<file path="src/rtl/portin_pkt_buf.sv">
// Serial input slice: deserialises a frame_n/valid_n/di lane into {address, payload}
// packets and queues complete packets in a show-ahead buffer drained by pop.
//
// state | meaning
// IDLE  | waiting for frame_n low
// ADDR  | shifting address bits, then padding
// DATA  | shifting payload bits, bubbles allowed
// DROP  | malformed packet, discarding until frame_n high
module portin_pkt_buf #(
    parameter int ADDR_W = 4,
    parameter int DATA_W = 32,
    parameter int DEPTH  = 4
) (
    input  logic                       clock,
    input  logic                       reset,
    input  logic                       frame_n,
    input  logic                       valid_n,
    input  logic                       di,
    input  logic                       pop,
    output logic                       vld,
    output logic [ADDR_W-1:0]          addr,
    output logic [DATA_W-1:0]          payload,
    output logic [$clog2(DEPTH+1)-1:0] level,
    output logic                       busy,
    output logic                       err_frame,
    output logic                       err_ovf
);
    localparam int CNT_MAX = (ADDR_W > DATA_W) ? ADDR_W : DATA_W;
    localparam int CNT_W   = $clog2(CNT_MAX + 1);
    localparam int PTR_W   = (DEPTH > 1) ? $clog2(DEPTH) : 1;
    localparam int LVL_W   = $clog2(DEPTH + 1);
    localparam int PKT_W   = ADDR_W + DATA_W;
    localparam logic [CNT_W-1:0] ADDR_END = CNT_W'(ADDR_W);
    localparam logic [CNT_W-1:0] DATA_END = CNT_W'(DATA_W - 1);

    typedef enum logic [1:0] {IDLE, ADDR, DATA, DROP} state_t;

    state_t            state, state_nxt;
    logic [CNT_W-1:0]  cnt, cnt_nxt;
    logic [ADDR_W-1:0] addr_sh, addr_sh_nxt;
    logic [DATA_W-1:0] pay_sh, pay_sh_nxt;
    logic              push_req, frame_bad;

    logic [PKT_W-1:0]  mem [DEPTH];
    logic [PTR_W-1:0]  wr_ptr, rd_ptr;
    logic              pop_acc, push_acc, ovf;

    function automatic logic [PTR_W-1:0] ptr_inc(input logic [PTR_W-1:0] p);
        return (p == PTR_W'(DEPTH - 1)) ? '0 : p + PTR_W'(1);
    endfunction

    always_ff @(posedge clock or posedge reset) begin
        if (reset) begin
            state   <= IDLE;
            cnt     <= '0;
            addr_sh <= '0;
            pay_sh  <= '0;
        end else begin
            state   <= state_nxt;
            cnt     <= cnt_nxt;
            addr_sh <= addr_sh_nxt;
            pay_sh  <= pay_sh_nxt;
        end
    end

    always_comb begin
        state_nxt   = state;
        cnt_nxt     = cnt;
        addr_sh_nxt = addr_sh;
        pay_sh_nxt  = pay_sh;
        push_req    = 1'b0;
        frame_bad   = 1'b0;
        case (state)
            IDLE: begin
                if (!frame_n) begin
                    if (valid_n) begin
                        addr_sh_nxt[0] = di;
                        cnt_nxt        = CNT_W'(1);
                        state_nxt      = ADDR;
                    end else begin
                        frame_bad = 1'b1;
                        state_nxt = DROP;
                    end
                end
            end
            ADDR: begin
                if (frame_n) begin
                    frame_bad = 1'b1;
                    cnt_nxt   = '0;
                    state_nxt = IDLE;
                end else if (valid_n) begin
                    // bits beyond ADDR_W are padding; cnt saturates at ADDR_W
                    if (cnt < ADDR_END) begin
                        for (int i = 0; i < ADDR_W; i++)
                            if (cnt == CNT_W'(i)) addr_sh_nxt[i] = di;
                        cnt_nxt = cnt + CNT_W'(1);
                    end
                end else if (cnt < ADDR_END) begin
                    frame_bad = 1'b1;
                    cnt_nxt   = '0;
                    state_nxt = DROP;
                end else begin
                    pay_sh_nxt[0] = di;
                    cnt_nxt       = CNT_W'(1);
                    state_nxt     = DATA;
                end
            end
            DATA: begin
                case ({frame_n, valid_n})
                    2'b00: begin
                        if (cnt < DATA_END) begin
                            for (int i = 0; i < DATA_W; i++)
                                if (cnt == CNT_W'(i)) pay_sh_nxt[i] = di;
                            cnt_nxt = cnt + CNT_W'(1);
                        end else begin
                            frame_bad = 1'b1;
                            cnt_nxt   = '0;
                            state_nxt = DROP;
                        end
                    end
                    2'b01: ;
                    2'b10: begin
                        if (cnt == DATA_END) begin
                            pay_sh_nxt[DATA_W-1] = di;
                            push_req = 1'b1;
                        end else begin
                            frame_bad = 1'b1;
                        end
                        cnt_nxt   = '0;
                        state_nxt = IDLE;
                    end
                    default: begin
                        frame_bad = 1'b1;
                        cnt_nxt   = '0;
                        state_nxt = IDLE;
                    end
                endcase
            end
            DROP: begin
                if (frame_n) state_nxt = IDLE;
            end
            default: begin
                cnt_nxt   = '0;
                state_nxt = IDLE;
            end
        endcase
    end

    always_comb begin
        busy    = (state != IDLE);
        vld     = (level != '0);
        addr    = '0;
        payload = '0;
        if (vld) {addr, payload} = mem[rd_ptr];
    end

    // a push into a full buffer still fits when the head leaves on the same edge
    assign pop_acc  = pop && vld;
    assign push_acc = push_req && ((level < LVL_W'(DEPTH)) || pop_acc);
    assign ovf      = push_req && !push_acc;

    always_ff @(posedge clock or posedge reset) begin
        if (reset) begin
            wr_ptr    <= '0;
            rd_ptr    <= '0;
            level     <= '0;
            err_frame <= 1'b0;
            err_ovf   <= 1'b0;
        end else begin
            if (push_acc) wr_ptr <= ptr_inc(wr_ptr);
            if (pop_acc)  rd_ptr <= ptr_inc(rd_ptr);
            case ({push_acc, pop_acc})
                2'b10:   level <= level + LVL_W'(1);
                2'b01:   level <= level - LVL_W'(1);
                default: level <= level;
            endcase
            err_frame <= frame_bad;
            err_ovf   <= ovf;
        end
    end

    always_ff @(posedge clock) begin
        if (push_acc) mem[wr_ptr] <= {addr_sh, pay_sh_nxt};
    end

endmodule

</file>
<file path="config.mk">
export PLATFORM = ihp-sg13g2
export DESIGN_NAME = portin_pkt_buf
export DESIGN_NICKNAME = d
export VERILOG_FILES = /design/src/rtl/portin_pkt_buf.sv
export SDC_FILE = /design/constraint.sdc
export NUM_CORES = 1
export LEC_CHECK = 0
export ABC_AREA = 1
export BUFFER_PORTS_ARGS = -buffer_cell sg13g2_buf_2
export CAP_MARGIN = 10
export CELL_PAD_IN_SITES_DETAIL_PLACEMENT = 0
export CELL_PAD_IN_SITES_GLOBAL_PLACEMENT = 1
export CORE_ASPECT_RATIO = 0.5
export CORE_MARGIN = 18
export CORE_UTILIZATION = 49
export DETAILED_ROUTE_END_ITERATION = 10
export PLACE_DENSITY_LB_ADDON = 0.1
export SYNTH_ARGS = -nofsm -noshare
export SYNTH_HDL_FRONTEND = slang
export SYNTH_SLANG_ARGS = --single-unit
export TNS_END_PERCENT = 1
</file>
<file path="constraint.sdc">
create_clock -name clock -period 1.65 [get_ports clock]
set_input_delay 0 -clock clock [delete_from_list [all_inputs] [get_ports clock]]
set_output_delay 0 -clock clock [all_outputs]
set_load 0.05 [all_outputs]
</file>
---- Yosys cells after proc, flatten, opt, wreduce, memory -nomap -nowiden ----
Memories as Yosys holds them, arrays and structs flattened.
Index checks and enable logic that the tools add are counted.
storage, ports and cells
  memory bits (read-only) ................. 0
  output and inout port bits .............. 43
  memories kept ........................... 1
  latch bits .............................. 0
  logic and storage cells ................. 176
  flip-flop bits (word level) ............. 53
  RAM bits ................................ 144
  input port bits ......................... 6
memory list
  name  depth  width  rd ports  clocked after Yosys merged registers in  wr ports  RTL line  source
  mem   4      36     1         0                                        1         44        logic [PKT_W-1:0] mem [DEPTH];
operators by class
  eq/ne operators ......................... 51
  add/sub/neg operators ................... 5
  multiply operators ...................... 0
  shift-type cells ........................ 0
  divide/modulo/power cells ............... 0
  bitwise gates (word level) .............. 1
  reductions and logical operators ........ 19
  mux-type cells .......................... 84
  magnitude comparators ................... 3
operators with widths
  cell                                                 number
  equality test 6 x 5 -> 1 bit, second input constant  16
  2-to-1 mux 32 bit                                    2
  2-to-1 mux 31 bit                                    2
  2-to-1 mux 1 bit                                     55
  equality test 6 x 4 -> 1 bit, second input constant  8
  2-to-1 mux 6 bit                                     6
  AND reduction 5 bit                                  5
  equality test 6 x 3 -> 1 bit, second input constant  4
  case mux 6 bit (3 select lines)                      1
  2-to-1 mux 2 bit                                     8
  inequality test 2 bit, second input constant         8
  equality test 2 bit, second input constant           6
  equality test 6 x 2 -> 1 bit, second input constant  2
  case mux 6 bit (2 select lines)                      1
  case mux 2 bit (4 select lines)                      1
  AND reduction 7 bit                                  1
  adder 6 x 1 -> 6 bit, second input constant          1
  equality test 2 x 1 -> 1 bit, second input constant  3
  equality test 6 x 1 -> 1 bit, second input constant  1
  logical NOT 6 bit                                    1
  < comparator 6 x 3 -> 1 bit, second input constant   1
  < comparator 6 x 5 -> 1 bit, second input constant   1
  inequality test 3 bit, second input constant         2
  case mux 1 bit (2 select lines)                      3
  other kinds (16)                                     24

---- Depth between registers and ports, before layout ----
Gate-level depths: netlist of the first run.
  word-level depth ........................ 7
  gate-level depth with buffers ........... 12
  depth with buffers taken out ............ 10

---- Worst setup path after synthesis of the first run ----
Ideal clock, no wire load.
  kind .................................... register to register
  from .................................... register level[0]
  to ...................................... register level[0]
  clock period less this slack ............ 1458 ps
  library setup time ...................... 130 ps
  buffers on the path ..................... 1
  cell stages (with the launch flop) ...... 10
  path slack .............................. 192 ps
  arrival time ............................ 1328 ps
  data required time ...................... 1520 ps
  path through ............................ dfrbpq_1 nor2_1 inv_1 nor2_1 buf_1 inv_1 nand2_1 nand2b_1 nand2_1 xor2_1
on the way
  cells in the longest elaborated chain, start to end .. 6
ends and longest elaborated chain
  element                                                                       RTL line  source
  start: declaration                                                            23        output logic [$clog2(DEPTH+1)-1:0] level,
  start signal: assignment                                                      173       2'b10: level <= level + LVL_W'(1);
  start signal: assignment                                                      174       2'b01: level <= level - LVL_W'(1);
  start signal: assignment                                                      175       default: level <= level;
  nonzero test 3 bit (*)                                                        151       vld = (level != '0);
  net vld                                                                       20        output logic vld,
  logical AND 1 bit (*)                                                         158       assign pop_acc = pop && vld;
  logical OR 1 bit                                                              159       assign push_acc = push_req && ((level < LVL_W'(DEPTH)) || pop_acc);
  logical AND 1 bit                                                             159
  equality test 2 x 1 -> 1 bit / equality test 2 bit (equally long branches)    172       case ({push_acc, pop_acc})
  case mux 3 bit (2 select lines) / nonzero test 2 bit (equally long branches)  n/a
Mark *: on every way through the listed nets, which the timed path passes. The rest lies on a longest branch.
A chain may end at the register's enable or synchronous reset.

---- Final worst setup path of the first run ----
  from .................................... register rd_ptr[0]
  to ...................................... output port payload[3]
on the way
  cells in the longest elaborated chain, start to end .. 2
ends and longest elaborated chain
  element                   RTL line  source
  start: declaration        45        logic [PTR_W-1:0] wr_ptr, rd_ptr;
  start signal: assignment  171       if (pop_acc) rd_ptr <= ptr_inc(rd_ptr);
  memory (4 x 36 bit)       n/a
  2-to-1 mux 32 bit         154       if (vld) {addr, payload} = mem[rd_ptr];
  end: declaration          22        output logic [DATA_W-1:0] payload,
No other way between the ends.

==> metrics.cfg, run 1 <==
[drt]
postRouteAntennaNets=0
vias=7663
wirelength_um=33700
drt_iter0_drc=321
drc_errors=0
drt-vias-per-instance=5.44
wl_per_cell_um=23.9
first_pass_iters=4

[timing]
holdWs_ps=46.9
worst_slack_ps=88.8
worst_pin_slew_ps=354
setup_viol=0
drv_fanout=1
rsz0062_at_grt=true
fin_skew_ps=5.06
post-route-min-period_ps=1560
hold_viol_final=0
slew_viol_final=0
fin_crit_sh=0.946
fmax_mhz=641
relSlewSlack=0.859

[floorplan]
die_height_um=171
io_pins=49
core_area_mm2=0.0356
core.rowCount=35
die_area_mm2=0.0521
start_util=0.500
die-width_um=305
n_tap_cell=0

[status]
status=finished, violations left
violations=max-fanout violations

[hold_path]
hp-class=input port to asynchronous set/reset pin

[power]
internal-power_mw=10.7
p_comb_frac=0.267
switching_power_mw=4.52
power.density_mw_per_mm2=724
swShare=0.296
power.total_mw=15.3
cellLeakagePower_nw=1010
p_clk_frac=0.285
ir_drop_v=0.0167
seqPwrFrac=0.448

[logic_synthesis]
synth_most_common_cell=nand2_1
synth_area_mm2=0.0178
synth_top_cell_by_area=dfrbpq_1
synth_top_area_frac=0.543
ys.flop_type=dfrbpq_1
synth-seq-cells=197
syn_inst=1125
synth_cell_type_count=26
avgSynthCellArea_um2=15.8
synth.area.top_cells=dfrbpq_1 (54%), nand2_1 (13%), o21ai_1 (5.2%)
synthTopCellsByCount=nand2_1 (315), dfrbpq_1 (197), o21ai_1 (102)
synth-seq-area-share=0.543
synth.yosys.warnings=1

[critical_path]
cp_slowest_cell=dfrbpq_2
start_kind=flip-flop
cp_num_buf_inv=4
required_ps=1650
cp_max_fo=8
crit_family=buffers and inverters
max_stage_delay_ps=230
path_cells=inv_1 -> buf_1 -> buf_1 -> a21oi_1 -> o21ai_1 -> a21oi_1 -> buf_2
crit_type=flip-flop to output port
ff2ff_path_depth=10
path_depth=7
end_kind=output port
arrival_ps=1560

[global_routing]
grt_usage=0.0862
grt_pass1_wl_um=53200
overflow=0
grt_max_degree=17
grt_pass1_vias=8023
grt_antenna_before_repair=0

[flow_run]
cap_violations=0

[finish]
finish.utilization=0.593
fin_nets=1412
area_growth_pct=18.5
antenna_cells=0
fillers=1927
layout-drive-gt1-share=0.124

[clock_network]
cts_sinks=197
clkTransAtPathRegs_ps=30
root_buffer=buf_8
cts_htree_levels=5
clockBufferDepth=3
cts_tree=built
insertion_delay_ps=370
numCtsBuffers=49

[placement]
io_buffers=48
place_congestion=0.453
post-place-ws_ps=-114
hpwl_um=25500

## logic make-up (layout without fill, tap and decap cells)
| family | Yosys count | in the layout | synth area share |
|---|---|---|---|
| compound gates | 185 | 185 | 0.0944 |
| xor+xnor | 5 | 5 | 0.00408 |
| buf+inv | 167 | 308 | 0.0748 |
| flops | 197 | 197 | 0.543 |
| mux | 50 | 50 | 0.0510 |
| other cells | 1 | 144 | 0.000408 |
| simple gates | 520 | 520 | 0.233 |
## area by class of cell
cell class              count  area (µm²)  share of cell area
flip-flops and latches    197        9660               0.458
multi-input cells         760        6810               0.323
repair buffers            178        1610              0.0762
clock buffers              49        1500              0.0714
tie cells                 144        1050              0.0496
inverters                  76         426              0.0202
clock inverters             5        27.2             0.00129
## per-stage QoR
step / TNS (ps) / std cells / cell area [µm²]
floorplan: 0 / 1268 / 18800
global placement: -367 / 1349 / 19400
detailed placement: -1200 / 1349 / 19400
CTS: 0 / 1408 / 21000
global route: -498 / 1409 / 21100
finish: 0 / 1409 / 21100
## cells in the final DEF (no fill, tap or decap), types with 2 or more instances in the layout
master / netlist / layout
nor3_1: 10 / 8
nor3_2: 2 / 4
buf_1: 52 / 86
tiehi: 1 / 144
buf_8: 9 / 37
dfrbpq_1: 197 / 194
nor2b_1: 5 / 5
xnor2_1: 4 / 4
dfrbpq_2: 0 / 3
nand2_1: 315 / 315
nor2_2: 4 / 5
nand2b_1: 69 / 69
nand2_2: 22 / 22
buf_4: 8 / 11
inv_4: 2 / 2
buf_2: 22 / 73
dlygate4sd3_1: 0 / 4
o21ai_1: 102 / 102
nand3_1: 47 / 47
mux2_1: 50 / 50
buf_16: 0 / 16
nor2_1: 42 / 41
inv_1: 74 / 78
a21oi_1: 83 / 83
## flip-flops by register name, summed over array words and instances (netlist names), 2 cells and up
register and count:
addr_sh 4, state 2, rd_ptr 2, wr_ptr 2
mem 144, level 3, pay_sh 32, cnt 6
## worst paths after layout
path	startpoint	to	slack, ps
setup / recovery	rd_ptr[0]	payload[3]	90
min in group clock	di	pay_sh[8]	70
hold / removal	reset	state[1]	50
hold reg to reg	mem[0][26]	mem[0][26]	290
setup reg to reg	state[1]	mem[0][24]	140
max in group asynchronous	reset	pay_sh[3]	1230
## worst reg2reg max path, stage delays in order, from the launching register on
cell and delay, ps:
dfrbpq_2 220, inv_1 70, nor2_2 90, nand2_2 100, nor3_2 150, buf_1 190, nand2_1 130, o21ai_1 120
buf_1 190, nand2_1 90, nand2_1 40
## metal layers
metal | track usage | share of wire | vias to the layer above | routed length, µm
Metal1 | - | - | 4146 | -
Metal2 | 0.199 | 0.51 | 3462 | 17200
Metal3 | 0.151 | 0.48 | 55 | 16300
Metal4 | 0 | 0.0063 | 0 | 213
Metal5 | 0 | 0 | - | 0
## power by group through the flow
stage | combinational [mW] | sequential (mW) | clock [mW]
after CTS | 4.07 | 6.83 | 4.43
final | 4.07 | 6.84 | 4.36
after floorplan | 2.82 | 6.87 | 0
after global placement | 4.01 | 6.88 | 0
after detailed placement | 4.03 | 6.89 | 0
after global routing | 4.48 | 6.86 | 4.63
## timing repair
| action | in CTS | in global routing |
|---|---|---|
| setup buffers | 1 | 1 |
| pin swaps | 1 | 4 |
| hold buffers | 4 | 0 |
| cloned | 0 | 0 |
| endpoints found under the hold margin | 6 | 0 |
| setup endpoints to repair | 26 | 169 |
| gates resized for setup | 2 | 21 |
Power figures use the tool's default switching activity.
==> run 2, diff against run 1 <==
--- a/config.mk
+++ b/config.mk
@@ -14,7 +14,7 @@
 export CORE_MARGIN = 18
 export CORE_UTILIZATION = 49
 export DETAILED_ROUTE_END_ITERATION = 10
-export PLACE_DENSITY_LB_ADDON = 0.1
+export PLACE_DENSITY_LB_ADDON = 0.15
 export SYNTH_ARGS = -nofsm -noshare
 export SYNTH_HDL_FRONTEND = slang
 export SYNTH_SLANG_ARGS = --single-unit
==> run 2 against run 1 <==
The flow still finishes with violations (max-fanout violations); clock-buffer cell count stayed put; final cell count shrank 0.35%; worst hold slack worse by 9.1 ps; clock power about the same; wire length rose by 2.4%; flip-flop and latch count did not move; critical path type is now flip-flop to flip-flop; critical endpoint is now mem[0][16]; largest cell class unchanged.
==> metrics.cfg, run 2 (same netlist as run 1, synthesis figures left out) <==
[drt]
drt_iter0_drc=384  ; +20%
dr_wl_metal3_um=16600  ; +2.2%
vias=7779  ; +1.5%
wirelength_um=34500  ; +2.4%
routed.top_layer=Metal5
wl_per_cell_um=24.6  ; +2.8%
metal4WireLength_um=677  ; +220%
drc_errors=0  ; unchanged
drt-vias-per-instance=5.54  ; +1.9%
wirelength_metal2_um=17200  ; -0.26%
postRouteAntennaNets=0  ; unchanged
first_pass_iters=5  ; +1

[finish]
top_register=mem
fin_nets=1407  ; -0.35%
largest_reg_flops=144  ; unchanged
most-common-layout-cells=nand2_1 (315), dfrbpq_1 (196), tiehi (144)
layout-drive-gt1-share=0.131  ; +0.00685
stdcell_count=1404  ; -0.35%
reg_top3=mem (144), pay_sh (32), cnt (6)
fin_area_mm2=0.0212  ; +0.37%
mostFrequentLayoutCell=nand2_1
antenna_cells=0  ; unchanged
area_growth_pct=19.0

[floorplan]
start_util=0.500  ; unchanged
die-width_um=305  ; unchanged
n_tap_cell=0  ; unchanged
core_area_mm2=0.0356  ; unchanged
die_height_um=171  ; unchanged
io_pins=49  ; unchanged
core.rowCount=35  ; unchanged
die_area_mm2=0.0521  ; unchanged

[critical_path]
r2r-end=mem[0][16]
ff2ff_path_depth=7  ; -3
crit_type=flip-flop to flip-flop
cp_max_fo=8  ; unchanged
startpoint=state[0]
r2r_setup_slack_ps=80  ; -60 ps
arrival_ps=1820  ; +260 ps
start_kind=flip-flop
reg2reg_from=state[0]
required_ps=1900  ; +250 ps
end_kind=flip-flop

[power]
power.total_mw=15.4  ; +0.58%
power.density_mw_per_mm2=726  ; +0.21%
cellLeakagePower_nw=1020  ; +0.53%
internal-power_mw=10.8  ; +0.23%
ir_drop_v=0.0228  ; +36%
p_clk_frac=0.284  ; about the same
seqPwrFrac=0.444  ; -0.004
switching_power_mw=4.59  ; +1.4%
swShare=0.299  ; +0.00247
p_comb_frac=0.271  ; +0.004

[timing]
relSlewSlack=0.844  ; -0.0154
fmax_mhz=635  ; -0.80%
fin_crit_sh=0.954  ; +0.00759
rsz0062_at_grt=true
holdWs_ps=37.8  ; -9.13 ps
fin_setup_tns_ps=0  ; unchanged
drv_fanout=1  ; unchanged
slew_viol_final=0  ; unchanged
worst_pin_slew_ps=392  ; +38.7 ps
hold_viol_final=0  ; unchanged
post-route-min-period_ps=1570  ; +12.5 ps
setup_viol=0  ; unchanged
fin_skew_ps=6.61  ; +1.56 ps

[clock_network]
root_buffer=buf_8
clkTransAtPathRegs_ps=30  ; about the same
cts_tree=built
cts_htree_levels=5  ; unchanged
numCtsBuffers=49  ; unchanged
cts_sinks=197  ; unchanged
insertion_delay_ps=370  ; about the same
clockBufferDepth=3  ; unchanged

[status]
violations=max-fanout violations
status=finished, violations left

[placement]
placed_area_mm2=0.0195  ; +0.70%
place_congestion=0.468  ; +3.2%
place_inst=1345  ; -0.30%
io_buffers=48  ; unchanged
hpwl_um=26000  ; +1.9%

[global_routing]
overflow=0  ; unchanged
grt_usage=0.0890  ; +0.00281
grt_pass1_vias=8186  ; +2.0%
grt_pass1_wl_um=54700  ; +2.9%
grt_antenna_before_repair=0  ; unchanged
grt_max_degree=17  ; unchanged

[flow_run]
cap_violations=0  ; unchanged

[hold_path]
hp-class=input port to asynchronous set/reset pin

==> run 2: changes by cell type in the layout (fill, tap and decap cells not counted), moves of 2 or more <==
cell      change
nor3_1        +2
buf_8         +8
nor3_2        -2
buf_1        -18
dfrbpq_1      +2
dfrbpq_2      -2
buf_2         +6
==> run 2: stage by stage <==
step	util	setup WS (ps)
global route	0.595	-47.2
floorplan	-	192
CTS	0.594	10.9
finish	0.595	76.3
detailed placement	0.549	119
global placement	0.549	187
==> run 2: final cells by class <==
| type | instances | area, µm² |
|---|---|---|
| clock inverter | 5 | 27.2 |
| fill | 1898 | 14400 |
| multi-input combinational | 760 | 6790 |
| tie | 144 | 1050 |
| clock buffer | 49 | 1500 |
| inverter | 76 | 428 |
| timing repair buffer | 173 | 1700 |
| sequential | 197 | 9650 |
==> run 2: power by group through the flow <==
stage                     clock network, mW  logic, mW  registers (mW)
final                                  4.37       4.17            6.82
after global routing                   4.63       4.58            6.85
after CTS                              4.42       4.20            6.82
after detailed placement                  0       4.16            6.88
after global placement                    0       4.13            6.87
after floorplan                           0       2.82            6.87
==> run 2: what timing repair did <==
action | CTS | global route
setup buffers | 0 | 1
pin swaps | 0 | 1
endpoints found under the setup margin | 1 | 73
hold endpoints to repair | 8 | 0
hold buffers | 4 | 0
resized for setup | 1 | 11
==> run 2: critical path: stages, from the launching register on <==
cell and delay [ps]:
dfrbpq_1 210, nor2_2 100, nand2_2 100, nor3_2 330
nand2_1 160, o21ai_1 360, nand2_1 110, nand2_1 50
==> run 2: how the worst max path moves through the flow <==
stage / to / depth (start not counted)
after CTS: payload[5] / 7
after floorplan: level[0] / 9
after global routing: mem[0][16] / 8
after detailed placement: mem[2][29] / 9
after global placement: mem[2][29] / 8
final: mem[0][16] / 7
==> run 2: routing by layer <==
layer   GRT usage  up-vias
Metal5          0        -
Metal4   0.000254        2
Metal3      0.156      137
Metal2      0.205     3493
Metal1          -     4147
==> run 3, diff against run 2 <==
--- a/config.mk
+++ b/config.mk
@@ -11,8 +11,9 @@
 export CELL_PAD_IN_SITES_DETAIL_PLACEMENT = 0
 export CELL_PAD_IN_SITES_GLOBAL_PLACEMENT = 1
 export CORE_ASPECT_RATIO = 0.5
-export CORE_MARGIN = 18
-export CORE_UTILIZATION = 49
+export CORE_MARGIN = 30
+export CORE_UTILIZATION = 25
+export CTS_BUF_LIST = sg13g2_buf_4 sg13g2_buf_8
 export DETAILED_ROUTE_END_ITERATION = 10
 export PLACE_DENSITY_LB_ADDON = 0.15
 export SYNTH_ARGS = -nofsm -noshare
==> run 3 against run 2 <==
The flow still finishes with violations (max-fanout violations); worst hold slack better by 9.4 ps; critical path type unchanged; flip-flop and latch count stayed put; total power decreased by 3.9%; critical endpoint is now mem[3][18].
==> metrics.cfg, run 3 (same netlist as run 1, synthesis figures left out) <==
[critical_path]
start_kind=flip-flop
arrival_ps=1700  ; -120 ps
max_stage_delay_ps=210  ; -150 ps
required_ps=1850  ; -50 ps
crit_type=flip-flop to flip-flop
end_kind=flip-flop
cp_max_fo=8  ; unchanged
cp_slowest_cell=dfrbpq_1
path_cells=inv_1 -> nor3_1 -> nand3_1 -> buf_4 -> nor3_1 -> buf_8 -> buf_1 -> nand2_1 -> nand2_1
cp_num_buf_inv=4  ; +4
crit_family=simple AND/OR/NAND/NOR gates

[drt]
wl_per_cell_um=27.3  ; +11%
drt-vias-per-instance=5.33  ; -3.8%
vias=7585  ; -2.5%
drt_iter0_drc=233  ; -39%
wirelength_um=38900  ; +13%
postRouteAntennaNets=0  ; unchanged
drc_errors=0  ; unchanged
first_pass_iters=4  ; -1

[timing]
rsz0062_at_grt=true
relSlewSlack=0.858  ; +0.0143
fmax_mhz=666  ; +4.8%
setup_viol=0  ; unchanged
slew_viol_final=0  ; unchanged
worst_pin_slew_ps=356  ; -35.9 ps
drv_fanout=1  ; unchanged
hold_viol_final=0  ; unchanged
fin_crit_sh=0.910  ; -0.0441
post-route-min-period_ps=1500  ; -72.7 ps
fin_skew_ps=6.69  ; +0.0739 ps

[status]
status=finished, violations left
violations=max-fanout violations

[hold_path]
hp-class=input port to asynchronous set/reset pin

[clock_network]
clkTransAtPathRegs_ps=30  ; about the same
cts_tree=built
numCtsBuffers=49  ; unchanged
root_buffer=buf_8
cts_htree_levels=5  ; unchanged
cts_sinks=197  ; unchanged
insertion_delay_ps=320  ; -50 ps
clockBufferDepth=3  ; unchanged

[floorplan]
die_height_um=249  ; +46%
start_util=0.255  ; -0.245
die-width_um=437  ; +43%
n_tap_cell=0  ; unchanged
core_area_mm2=0.0698  ; +96%
core.rowCount=49  ; +40%
die_area_mm2=0.109  ; +110%
io_pins=49  ; unchanged

[finish]
largest_reg_flops=144  ; unchanged
top_register=mem
area_growth_pct=17.9
mostFrequentLayoutCell=nand2_1
most-common-layout-cells=nand2_1 (315), dfrbpq_1 (197), tiehi (144)
fin_nets=1426  ; +1.4%
antenna_cells=0  ; unchanged
fillers=4710  ; +150%
layout-drive-gt1-share=0.131  ; +0.000358
stdcell_count=1423  ; +1.4%
reg_top3=mem (144), pay_sh (32), cnt (6)
finish.utilization=0.300  ; -0.294
fin_area_mm2=0.0210  ; -0.87%

[placement]
place_inst=1365  ; +1.5%
io_buffers=48  ; unchanged
placed_area_mm2=0.0197  ; +0.89%
place_congestion=0.458  ; -2.0%
hpwl_um=29500  ; +13%

[power]
power.density_mw_per_mm2=704  ; -3.0%
swShare=0.312  ; +0.0132
cellLeakagePower_nw=3130  ; +210%
switching_power_mw=4.60  ; +0.36%
seqPwrFrac=0.461  ; +0.017
p_clk_frac=0.243  ; -0.041
power.total_mw=14.8  ; -3.9%
p_comb_frac=0.296  ; +0.025
ir_drop_v=0.00986  ; -57%
internal-power_mw=10.2  ; -5.7%

[global_routing]
grt_max_degree=17  ; unchanged
grt_pass1_wl_um=59100  ; +8.1%
overflow=0  ; unchanged
grt_usage=0.0477  ; -0.0413
grt_antenna_before_repair=0  ; unchanged
grt_pass1_vias=8214  ; +0.34%

[flow_run]
cap_violations=0  ; unchanged

==> run 3: cell types whose count changed in the layout (fill, tap and decap cells not counted), sizes merged <==
cell         change
buf             +21
dlygate4sd3      -2
==> run 3: per-layer routing <==
metal	global-route usage	up-vias	wire, µm
Metal3	0.0870	18	19100
Metal5	0	-	0
Metal4	0	0	71
Metal1	-	4179	-
Metal2	0.105	3388	19700
==> run 3: worst paths after layout <==
kind	from	to	slack, ps	cells after the start
max	cnt[4]	mem[3][18]	150	9
min	reset	cnt[5]	50	2
max reg2reg	cnt[4]	mem[3][18]	150	9
min reg2reg	mem[0][28]	mem[0][28]	290	2
max in group asynchronous	reset	pay_sh[23]	1050	4
min in group clock	valid_n	err_frame	50	5
==> run 3: layout make-up <==
type / instances / area [µm²] / area share
Sequential cell: 197 / 9650 / 0.460
Multi-Input combinational cell: 760 / 6810 / 0.325
Timing Repair Buffer: 192 / 1860 / 0.0885
Clock buffer: 49 / 1160 / 0.0551
Tie cell: 144 / 1050 / 0.0498
Inverter: 76 / 430 / 0.0205
Clock inverter: 5 / 27.2 / 0.00130
==> run 3: timing repair <==
item	CTS	global route
pin swaps	0	1
endpoints found under the setup margin	27	123
setup buffers	0	2
hold buffers	2	0
resized for setup	4	13
endpoints found under the hold margin	4	0
==> run 3: worst reg2reg max path, stage delays in order, from the launching register on <==
cell and delay (ps):
dfrbpq_1 210, inv_1 60, nor3_1 140, nand3_1 120, buf_4 110, nor3_1 200
buf_8 160, buf_1 220, nand2_1 100, nand2_1 50
==> run 3: power groups by stage <==
stage / registers (mW) / clock network, mW / logic, mW
2_1_floorplan: 6.87 / 0 / 2.82
3_3_place_gp: 6.87 / 0 / 4.48
3_5_place_dp: 6.86 / 0 / 4.47
4_1_cts: 6.81 / 3.67 / 4.49
5_1_grt: 6.83 / 3.86 / 4.90
6_report: 6.81 / 3.59 / 4.37
==> run 3: stage by stage <==
stage	setup slack [ps]	hold slack, ps	TNS (ps)
after CTS	11.4	17.9	0
after detailed placement	-9.71	279	-10.0
final	149	47.2	0
after floorplan	192	166	0
after global routing	-6.38	33.1	-6.38
after global placement	86.3	274	0
